**config.mk**
```make
export PLATFORM = asap7
export DESIGN_NAME = regfile_scoreboard
export DESIGN_NICKNAME = d
export VERILOG_FILES = /design/src/rtl/regfile_scoreboard.sv
export SDC_FILE = /design/constraint.sdc
export NUM_CORES = 1
export LEC_CHECK = 0
export BUFFER_PORTS_ARGS = -buffer_cell BUFx4_ASAP7_75t_R
export CAP_MARGIN = 10
export CORE_UTILIZATION = 55
export CORNER = BC
export DETAILED_ROUTE_END_ITERATION = 8
export PLACE_DENSITY = 0.86
export SYNTH_ARGS = -nofsm -noshare
export SYNTH_HDL_FRONTEND = slang
export SYNTH_SLANG_ARGS = --single-unit
```
**constraint.sdc**
```tcl
# times in ps, capacitances in fF
create_clock -name clk -period 240 [get_ports clk]
set_clock_uncertainty 10 [all_clocks]
set_input_delay 12 -clock clk [delete_from_list [all_inputs] [get_ports clk]]
set_output_delay 12 -clock clk [all_outputs]
set_load 2 [all_outputs]
```
**src/rtl/regfile_scoreboard.sv**
```systemverilog
// Register file with two combinational read ports, one write-back port and a per-register
// in-flight write scoreboard for RAW hazard detection. Optional write-through: REGFILE_BYPASS_EN.
module regfile_scoreboard #(
  parameter int DATA_W   = 32,
  parameter int ADDR_W   = 4,
  parameter int NUM_REGS = 16,
  parameter int CNT_W    = 2
) (
  input  logic              clk,
  input  logic              rst,
  input  logic [ADDR_W-1:0] src1,
  input  logic [ADDR_W-1:0] src2,
  output logic [DATA_W-1:0] reg1,
  output logic [DATA_W-1:0] reg2,
  output logic              hazard1,
  output logic              hazard2,
  input  logic              issue_en,
  input  logic [ADDR_W-1:0] issue_dest,
  output logic              issue_full,
  input  logic              writeBackEn,
  input  logic [ADDR_W-1:0] dest_wb,
  input  logic [DATA_W-1:0] Result_WB,
  output logic              sb_err
);

  localparam logic [CNT_W-1:0] CNT_MAX = '1;

  logic [DATA_W-1:0] regs     [NUM_REGS];
  logic [CNT_W-1:0]  pend_cnt [NUM_REGS];

  logic [ADDR_W-1:0] src_a [2];
  logic [DATA_W-1:0] rd_a  [2];
  logic              hz_a  [2];
  logic [CNT_W-1:0]  cnt_a [2];
  logic              hit_a [2];

  logic wb_ok;
  logic issue_ok;
  logic issue_ovf;
  logic wb_underflow;

  function automatic logic in_range(input logic [ADDR_W-1:0] a);
    return int'(a) < NUM_REGS;
  endfunction

  assign src_a[0] = src1;
  assign src_a[1] = src2;
  assign reg1     = rd_a[0];
  assign reg2     = rd_a[1];
  assign hazard1  = hz_a[0];
  assign hazard2  = hz_a[1];

  assign wb_ok      = writeBackEn && in_range(dest_wb);
  assign issue_full = in_range(issue_dest) && (pend_cnt[issue_dest] == CNT_MAX);
  assign issue_ok   = issue_en && !issue_full && in_range(issue_dest);
  assign issue_ovf  = issue_en && issue_full;
  // A retire with nothing outstanding is a sequencing bug upstream; the data still lands.
  assign wb_underflow = wb_ok && (pend_cnt[dest_wb] == '0);

  always_comb begin
    for (int p = 0; p < 2; p++) begin
      rd_a[p]  = '0;
      cnt_a[p] = '0;
      hit_a[p] = 1'b0;
      hz_a[p]  = 1'b0;
      if (in_range(src_a[p])) begin
        rd_a[p]  = regs[src_a[p]];
        cnt_a[p] = pend_cnt[src_a[p]];
      end
      hit_a[p] = wb_ok && (dest_wb == src_a[p]);
      hz_a[p]  = (cnt_a[p] != '0);
`ifdef REGFILE_BYPASS_EN
      if (hit_a[p]) begin
        rd_a[p] = Result_WB;
        if (cnt_a[p] == CNT_W'(1)) hz_a[p] = 1'b0;
      end
`endif
    end
  end

  always_ff @(posedge clk) begin
    if (rst) begin
      for (int i = 0; i < NUM_REGS; i++) begin
        regs[i]     <= DATA_W'(i);
        pend_cnt[i] <= '0;
      end
      sb_err <= 1'b0;
    end else begin
      if (wb_ok) regs[dest_wb] <= Result_WB;
      for (int r = 0; r < NUM_REGS; r++) begin
        if (issue_ok && (issue_dest == ADDR_W'(r)) && !(wb_ok && (dest_wb == ADDR_W'(r))))
          pend_cnt[r] <= pend_cnt[r] + CNT_W'(1);
        else if (wb_ok && (dest_wb == ADDR_W'(r)) && !(issue_ok && (issue_dest == ADDR_W'(r)))
                 && (pend_cnt[r] != '0))
          pend_cnt[r] <= pend_cnt[r] - CNT_W'(1);
      end
      if (issue_ovf || wb_underflow) sb_err <= 1'b1;
    end
  end

endmodule

```
==> impl_metrics.yaml, run 1 <==
floorplanning:
  io_pins: 120
  floorplan.die_area_um2: 978.6
  coreArea_um2: 851.9
  placementRows: 108
  die_span_x_um: 31.28
  effective_utilization_at_floorplan: 0.5536
  die_y_um: 31.28
hold_path:
  hp-start: "issue_dest[1]"
  worstHoldPathType: "input port to flip-flop"
synth:
  synth.avg_cell_area_um2: 0.1172
  yosysTopAreaCellShare: 0.3370
  netlist.top_cell.by_area: "DFFHQNx1_ASAP7_75t_R"
  mappedNetlistArea_um2: 471.6
  synth-warning-count: 1
  mappedNetlistNets: 4077
  synth_ff_type: "DFFHQNx1_ASAP7_75t_R"
  postSynthCellCount: 4025
  count_of_distinct_cell_types_in_the_synthesized_netlist: 30
  yosysSeqAreaShare: 0.3370
  synthTopCellsByArea: "DFFHQNx1_ASAP7_75t_R (34%), OA211x2_ASAP7_75t_R (16%), NAND2x1_ASAP7_75t_R (10%), AO21x1_ASAP7_75t_R (9.1%), BUFx2_ASAP7_75t_R (6.6%)"
  fraction_of_registers_with_async_set_reset: 0
  synth_seq_cells: 545
placed_design:
  total_instance_count_after_detailed_placement: 4196
  placer_congestion_estimate: 0.6080
  number_of_buffers_added_on_ports: 119
  hpwlAfterDp_um: 8186
  dpl_worst_slack_ps: -6.715
  placedInstanceArea_um2: 483.8
routing:
  ant_nets: 0
  routedWlPerCell_um: 3.009
  detail_route.wirelength_um: 13550
  dr.first_iter.drc_count: 1665
  dr_total_vias: 41200
  vias_per_cell: 9.150
  remaining_drc_errors: 0
  drt-pass1-iter-count: 5
layout:
  layout.nets: 4263
  layout.cell_area.non_filler_um2: 519.0
  layout-area-overhead-vs-synth_pct: 10.04
  core_utilization_of_the_finished_layout: 0.6092
  drive_above_1_share: 0.3450
  fillCellCount: 3864
  final-seq-area_um2: 158.9
  final_cell_count_no_fill: 4503
  multiInputGateArea_um2: 260.2
  diodes: 0
critical_path:
  worstPathMaxFanout: 4
  crit_path_end_kind: "output pin"
  timing.critical_path.max_delay_family: "compound AO/OA/AOI/OAI gates"
  crit_buf_inv: 3
  timing.critical_path.slowest_stage_cell: "DFFHQNx1_ASAP7_75t_R"
  worst-setup-path-type: "flip-flop to output pin"
  crit_top_cell: "OA21x2_ASAP7_75t_R"
  critPathLaunch: "pend_cnt[4][1]"
  crit_chain: "BUFx3, AND3x1, INVx1, OA211x2, OR3x1, OA21x2, OA21x2, BUFx6f"
  worstReg2RegStart: "pend_cnt[15][0]"
  worstPathRequired_ps: 218
  slowest_stage_delay_on_critical_path_ps: 41
  critical_path_arrival_ps: 259
  startpoint_type: "flip-flop"
timing:
  postLayoutSetupSlackWorst_ps: -40.93
  slew_violations: 0
  headroom_to_the_max_slew_limit: 0.6166
  tmin_final_ps: 280.9
  finalHoldWorstSlack_ps: 3.943
  achievable-frequency_mhz: 3560
  final.period_utilization: 1.171
  totalNegativeSetupSlack_ps: -1693
  final_setup_viols: 67
  timing.final.hold_violations: 0
  max_slew.worst_pin.slew_ps: 122.7
  rsz_0062_raised_after_global_routing: "yes"
power:
  peakVddDrop_mv: 9.031
  power_per_cell_area_nw_per_um2: 15140
  totalPowerFinal_mw: 7.856
  power.static_leakage_nw: 363.1
global_route:
  via_count_of_the_first_global_routing_pass: 35650
  grt_remaining_overflow: 0
  gr-usage-all-layers: 0.1602
  grt_first_pass_wirelength_um: 19870
  grt_start_max_net_pins: 69
clock_network:
  tritoncts.num_buffers: 28
  cts_num_sinks: 545
  h_tree_levels: 1
  cts-root-buf: "BUFx8_ASAP7_75t_R"
  clk_pin_slew_worst_setup_hold_paths_ps: 17
  clock_path_buffers: 3
  worstSkewPairLatency_ps: 83
  tritoncts: "built"
status:
  run_status: "finished, violations left"
  violations: "negative setup slack"
job:
  timing.max_cap.violations: 0
synth_stat cells, types with 16 or more instances:
| library cell | instances |
|---|---|
| AO32x1_ASAP7_75t_R | 243 |
| AND3x1_ASAP7_75t_R | 57 |
| OR3x1_ASAP7_75t_R | 167 |
| AOI21x1_ASAP7_75t_R | 16 |
| AO21x1_ASAP7_75t_R | 490 |
| NOR2x1_ASAP7_75t_R | 153 |
| INVx1_ASAP7_75t_R | 463 |
| OA21x2_ASAP7_75t_R | 84 |
| NAND2x1_ASAP7_75t_R | 542 |
| OR2x2_ASAP7_75t_R | 17 |
| BUFx2_ASAP7_75t_R | 427 |
| DFFHQNx1_ASAP7_75t_R | 545 |
| OA211x2_ASAP7_75t_R | 661 |
| AO22x1_ASAP7_75t_R | 59 |
| AND2x2_ASAP7_75t_R | 24 |
power breakdown:
| part | internal (mW) | switching, mW |
|---|---|---|
| Clock | 1.48 | 1.31 |
| Combinational | 0.713 | 0.817 |
| Sequential | 3.49 | 0.0415 |
| Total | 5.69 | 2.17 |
layout by cell type, fill, tap and decap left out, drive strengths merged:
master	netlist	final
DFFHQN	545	545
NOR3	4	4
NOR2	153	153
XNOR2	6	6
AND5	1	1
OR4	6	6
INV	465	470
AO32	243	243
NAND2	542	542
AOI211	4	4
CKINVDC	0	3
OR3	167	167
AND3	57	57
OAI22	13	13
AO221	1	1
AOI21	16	16
OA211	661	661
AND2	24	24
BUF	434	633
AO22	59	59
AOI22	15	15
OA21	84	84
OAI21	14	14
OR2	17	17
AO21	490	490
AND4	4	4
final cells by class:
| cell class | instances | share of cell area |
|---|---|---|
| clock buffers | 43 | 0.02360 |
| clock inverters | 8 | 0.002922 |
| inverters | 465 | 0.03944 |
| multi-input cells | 2581 | 0.5014 |
| flip-flops and latches | 545 | 0.3062 |
| well taps | 271 | 0.01523 |
| repair buffers | 590 | 0.1112 |
metal layers:
layer | vias up | routed length (µm) | part of all wire | global-route usage
M3 | 4603 | 6670 | 0.49 | 0.3369
M6 | 2 | 11 | 0.00081 | 0.0005763
M2 | 21470 | 3639 | 0.27 | 0.3566
M7 | - | 3 | 0.00022 | 0.0003431
M5 | 8 | 481 | 0.035 | 0.03179
M1 | 14660 | - | - | -
M4 | 462 | 2744 | 0.20 | 0.05225
cell families after synthesis:
kind of cell | synth area share
buffers and inverters | 0.1122
AND/OR/NAND/NOR | 0.1818
XOR/XNOR | 0.002040
flip-flops | 0.3370
AO/OA/AOI/OAI | 0.3669
worst min-delay path, delay by kind of cell:
family / cells / cell delay, ps
compound gates: 1 / 13
simple gates: 2 / 37
buf+inv: 3 / 44
what timing repair did:
action	CTS	global route
hold buffers	192	0
gates resized for setup	97	6
gates cloned	0	0
pin swaps	43	62
setup endpoints to repair	67	75
hold endpoints to repair	545	0
setup buffers	46	20
final timing paths:
check,endpoint,slack (ps),cells past startpoint
setup / recovery,hazard2,-41,8
hold reg to reg,regs[4][2],28,1
setup reg to reg,pend_cnt[13][0],5,9
hold / removal,pend_cnt[12][1],4,6
flip-flops by register name, summed over array words and instances (netlist names):
name      count
pend_cnt     32
regs        512
sb_err        1
(Power assumes the default switching activity.)
==> inputs of run 2 (changes only) <==
--- a/config.mk
+++ b/config.mk
@@ -11,6 +11,7 @@
 export CORNER = BC
 export DETAILED_ROUTE_END_ITERATION = 8
 export PLACE_DENSITY = 0.86
+export REMOVE_ABC_BUFFERS = 1
 export SYNTH_ARGS = -nofsm -noshare
 export SYNTH_HDL_FRONTEND = slang
 export SYNTH_SLANG_ARGS = --single-unit
==> run 2 against run 1 <==
  * The run still ends with negative setup slack unresolved
  * Non-clock buffer count up 4
  * Sequential cell count stayed put
  * Combinational power hardly changed
  * Die area is the same
==> impl_metrics.yaml, run 2 (synthesized netlist as in run 1, its figures left out) <==
routing:
  dr.first_iter.drc_count: 1378
  ant_nets: 0
  routedWlPerCell_um: 2.837
  detail_route.wirelength_um: 12790
  remaining_drc_errors: 0
  vias_per_cell: 8.960
  dr_total_vias: 40400
  drt-pass1-iter-count: 6
layout:
  reg_with_most_ffs: "regs"
  layout-area-overhead-vs-synth_pct: 9.871
  diodes: 0
  layout.cell_area.non_filler_um2: 518.2
  largest_register_ff_count: 512
  reg.largest.list: "regs (512), pend_cnt (32), sb_err (1)"
  drive_above_1_share: 0.3457
  layout.nets: 4268
  core_utilization_of_the_finished_layout: 0.6083
  most-common-layout-cells: "OA211x2_ASAP7_75t_R (661), DFFHQNx1_ASAP7_75t_R (544), NAND2x1_ASAP7_75t_R (539)"
  layout.cells.most_common: "OA211x2_ASAP7_75t_R"
global_route:
  grt_remaining_overflow: 0
  gr-usage-all-layers: 0.1509
  via_count_of_the_first_global_routing_pass: 34540
  grt_start_max_net_pins: 77
  grt_first_pass_wirelength_um: 18850
floorplanning:
  floorplan.die_area_um2: 978.6
  placementRows: 108
  die_span_x_um: 31.28
  io_pins: 120
  effective_utilization_at_floorplan: 0.5536
  die_y_um: 31.28
  coreArea_um2: 851.9
critical_path:
  startpoint_type: "flip-flop"
  worstPathMaxFanout: 5
  crit_buf_inv: 3
  worstPathRequired_ps: 218
  timing.critical_path.max_delay_family: "compound AO/OA/AOI/OAI gates"
  crit_chain: "BUFx3, AND3x1, INVx1, OA211x2, OR3x1, OA21x2, OA21x2, BUFx6f"
  critical_path_arrival_ps: 258
  worst-setup-path-type: "flip-flop to output pin"
  crit_path_end_kind: "output pin"
  timing.critical_path.slowest_stage_cell: "DFFHQNx1_ASAP7_75t_R"
  slowest_stage_delay_on_critical_path_ps: 40
  crit_top_cell: "OA21x2_ASAP7_75t_R"
clock_network:
  clk_pin_slew_worst_setup_hold_paths_ps: 17
  cts-root-buf: "BUFx8_ASAP7_75t_R"
  tritoncts: "built"
  clock_path_buffers: 3
  worstSkewPairLatency_ps: 80
  tritoncts.num_buffers: 29
  cts_num_sinks: 545
  h_tree_levels: 1
timing:
  achievable-frequency_mhz: 3567
  headroom_to_the_max_slew_limit: 0.4820
  final.period_utilization: 1.168
  finalHoldWorstSlack_ps: 4.831
  max_slew.worst_pin.slew_ps: 165.8
  slew_violations: 0
  timing.final.hold_violations: 0
  tmin_final_ps: 280.3
  rsz_0062_raised_after_global_routing: "yes"
  postLayoutSetupSlackWorst_ps: -40.34
  final_setup_viols: 67
job:
  timing.max_cap.violations: 0
placed_design:
  hpwlAfterDp_um: 7994
  placedInstanceArea_um2: 485.2
  placer_congestion_estimate: 0.6166
  dpl_worst_slack_ps: -4.503
  number_of_buffers_added_on_ports: 119
power:
  power_per_cell_area_nw_per_um2: 14770
  seq_power_share: 0.463
  power.static_leakage_nw: 361.3
  power_frac_clock: 0.340
  combinationalPowerShare: 0.198
  power.switching_mw: 2.150
  internal_power_mw: 5.501
  power.share.switching: 0.2810
  peakVddDrop_mv: 9.210
status:
  run_status: "finished, violations left"
  violations: "negative setup slack"
hold_path:
  worstHoldPathType: "input port to flip-flop"
==> run 2: cell type report <==
type                            count  area [µm²]
Sequential cell                   545       158.9
Inverter                          465       20.50
Clock buffer                       37       10.42
Clock inverter                     16       2.012
Fill cell                        4183       333.7
Timing Repair Buffer              594       58.17
Multi-Input combinational cell   2581       260.2
Tap cell                          271       7.902
==> run 2: power by group through the flow <==
stage / combinational (mW) / clock (mW) / sequential [mW]
after floorplan: 0.796 / 0 / 3.66
final: 1.51 / 2.60 / 3.54
after CTS: 1.48 / 2.58 / 3.54
after global routing: 1.55 / 2.68 / 3.54
after global placement: 1.38 / 0 / 3.66
after detailed placement: 1.39 / 0 / 3.66
==> run 2: worst reg2reg max path, delay by kind of cell (launching register included) <==
family                 cells  stage delay, ps
DFF                        1              40
and+or+nand+nor            4              64
AOI/OAI and AO/OA          3              63
buffers and inverters      3              48
==> run 2: per-layer routing <==
layer  track usage  wire [µm]  vias up
M7               0          0        -
M5         0.01958        284       14
M2          0.3538       3674    21230
M3          0.3177       6310     4162
M1               -          -    14670
M6               0         15        0
M4         0.03982       2505      329
==> run 2: through the flow <==
stage	TNS [ps]	total power, mW	cells
5_1_grt	-1949	7.769	4509
6_report	-1480	7.651	4509
3_5_place_dp	-15.34	5.050	4209
2_1_floorplan	-101168	4.455	3591
3_3_place_gp	-7.230	5.039	4209
4_1_cts	-1631	7.609	4495
==> run 2: worst paths after layout <==
kind,from,to,slack (ps),cells after the start
max,pend_cnt[4][1],hazard2,-40,8
min,Result_WB[4],regs[8][4],5,6
max reg2reg,pend_cnt[7][0],pend_cnt[11][0],1,10
min reg2reg,regs[2][1],regs[2][1],27,1
==> run 2: repair_timing <==
action	in CTS	in global routing
endpoints found under the hold margin	545	0
setup endpoints to repair	67	68
setup buffers	41	14
resized for setup	94	7
pin swaps	75	61
hold buffers	192	0
==> inputs of run 3 (changes only) <==
--- a/config.mk
+++ b/config.mk
@@ -11,6 +11,7 @@
 export CORNER = BC
 export DETAILED_ROUTE_END_ITERATION = 8
 export PLACE_DENSITY = 0.86
+export RECOVER_POWER = 50
 export REMOVE_ABC_BUFFERS = 1
 export SYNTH_ARGS = -nofsm -noshare
 export SYNTH_HDL_FRONTEND = slang
==> run 3 against run 2 <==
  * The run still ends with negative setup slack unresolved
  * Sequential share of layout area about the same
  * Worst setup slack improved by 0.92 ps
  * Critical path type unchanged
  * Hold slack got worse by 0.97 ps
  * Core utilization decreased by 0.082 points
  * Cell count unchanged
==> impl_metrics.yaml, run 3 (synthesized netlist as in run 1, its figures left out) <==
global_route:
  groute.layer.m2.usage: 0.3538
  grt_remaining_overflow: 0
  via_count_of_the_first_global_routing_pass: 34540
  grt_start_max_net_pins: 77
  grt_first_pass_wirelength_um: 18850
  gr-usage-all-layers: 0.1509
  global_routing_m3_resource_utilization: 0.3177
  grt_util_m4: 0.03982
  globalRoute.busiestLayer: "M2"
timing:
  achievable-frequency_mhz: 3579
  headroom_to_the_max_slew_limit: 0.4147
  final.period_utilization: 1.164
  tmin_final_ps: 279.4
  postLayoutSetupSlackWorst_ps: -39.42
  max_slew.worst_pin.slew_ps: 187.3
  timing.final.hold_violations: 0
  totalNegativeSetupSlack_ps: -4190
  slew_violations: 0
  finalHoldWorstSlack_ps: 3.862
  rsz_0062_raised_after_global_routing: "yes"
  final_setup_viols: 284
critical_path:
  startpoint_type: "flip-flop"
  worstPathMaxFanout: 5
  crit_chain: "BUFx3, AND3x1, INVx1, OA211x2, OR3x1, OA21x2, OA21x2, BUFx6f"
  worstPathRequired_ps: 218
  slowest_stage_delay_on_critical_path_ps: 40
  worst-setup-path-type: "flip-flop to output pin"
  crit_path_end_kind: "output pin"
  critical_path_arrival_ps: 257
  crit_top_cell: "OA21x2_ASAP7_75t_R"
  timing.critical_path.slowest_stage_cell: "DFFHQNx1_ASAP7_75t_R"
layout:
  reg.largest.list: "regs (512), pend_cnt (32), sb_err (1)"
  drive_above_1_share: 0.3450
  diodes: 0
  layout.cell_area.non_filler_um2: 517.5
  reg_with_most_ffs: "regs"
  layout.nets: 4268
  most-common-layout-cells: "OA211x2_ASAP7_75t_R (661), DFFHQNx1_ASAP7_75t_R (544), NAND2x1_ASAP7_75t_R (540)"
  core_utilization_of_the_finished_layout: 0.6075
  layout.cells.most_common: "OA211x2_ASAP7_75t_R"
  largest_register_ff_count: 512
  layout-area-overhead-vs-synth_pct: 9.722
routing:
  dr_total_vias: 40590
  routedWlPerCell_um: 2.839
  wl_m4_um: 2554
  drt-pass1-iter-count: 7
  ant_nets: 0
  m2Wirelength_um: 3658
  dr.first_iter.drc_count: 1439
  m3_wirelength_um: 6299
  remaining_drc_errors: 0
  detail_route.wirelength_um: 12800
  vias_per_cell: 9.001
power:
  peakVddDrop_mv: 9.218
  power.static_leakage_nw: 360.1
  power_per_cell_area_nw_per_um2: 14780
placed_design:
  hpwlAfterDp_um: 7994
  number_of_buffers_added_on_ports: 119
  placedInstanceArea_um2: 485.2
  placer_congestion_estimate: 0.6166
  dpl_worst_slack_ps: -4.503
floorplanning:
  effective_utilization_at_floorplan: 0.5536
  die_span_x_um: 31.28
  coreArea_um2: 851.9
  floorplan.die_area_um2: 978.6
  die_y_um: 31.28
  io_pins: 120
  placementRows: 108
clock_network:
  clk_pin_slew_worst_setup_hold_paths_ps: 19
  tritoncts.num_buffers: 29
  cts-root-buf: "BUFx8_ASAP7_75t_R"
  worstSkewPairLatency_ps: 79
  clock_path_buffers: 3
  tritoncts: "built"
  cts_num_sinks: 545
  h_tree_levels: 1
job:
  timing.max_cap.violations: 0
status:
  violations: "negative setup slack"
  run_status: "finished, violations left"
hold_path:
  worstHoldPathType: "input port to flip-flop"
-- run 3: metal layers --
layer  vias up  share of wire
M1       14670              -
M2       21350           0.29
M3        4228           0.49
M4         327           0.20
M5          11          0.021
M6           2        0.00078
M7           -        0.00023
-- run 3: worst paths after layout --
check                       start               to  slack [ps]  cells after the start
setup / recovery   pend_cnt[4][1]          hazard2         -39                      8
hold / removal      Result_WB[18]      regs[9][18]           4                      6
setup reg to reg  pend_cnt[11][1]  pend_cnt[11][0]           1                     10
hold reg to reg        regs[2][1]       regs[2][1]          27                      1
-- run 3: report_power, final --
part	internal [mW]	switching (mW)	leakage [nW]
clock network	1.28	1.31	11.7
logic	0.716	0.796	260
registers	3.50	0.0410	88.5
-- run 3: worst max-delay path, delay by kind of cell, from the launching register on --
family | cells | cell delay, ps
AOI/OAI and AO/OA | 3 | 58
DFF | 1 | 40
and+or+nand+nor | 2 | 39
buffers and inverters | 3 | 37
-- run 3: area by class of cell --
type | count | area, µm²
Fill cell | 4191 | 334.4
Multi-Input combinational cell | 2581 | 260.2
Sequential cell | 545 | 158.9
Timing Repair Buffer | 594 | 57.58
Inverter | 465 | 20.47
Clock buffer | 37 | 10.42
Tap cell | 271 | 7.902
Clock inverter | 16 | 2.012
-- run 3: metrics by stage --
step                power [mW]  cells
CTS                      7.609   4495
detailed placement       5.050   4209
global placement         5.039   4209
finish                   7.648   4509
floorplan                4.455   3591
global route             7.766   4509
-- run 3: repair_timing --
action                                  in CTS  in global routing
gates resized for setup                     94                  7
pin swaps                                   75                 61
setup buffers                               41                 14
endpoints found under the hold margin      545                  0
hold buffers                               192                  0
endpoints found under the setup margin      67                 68
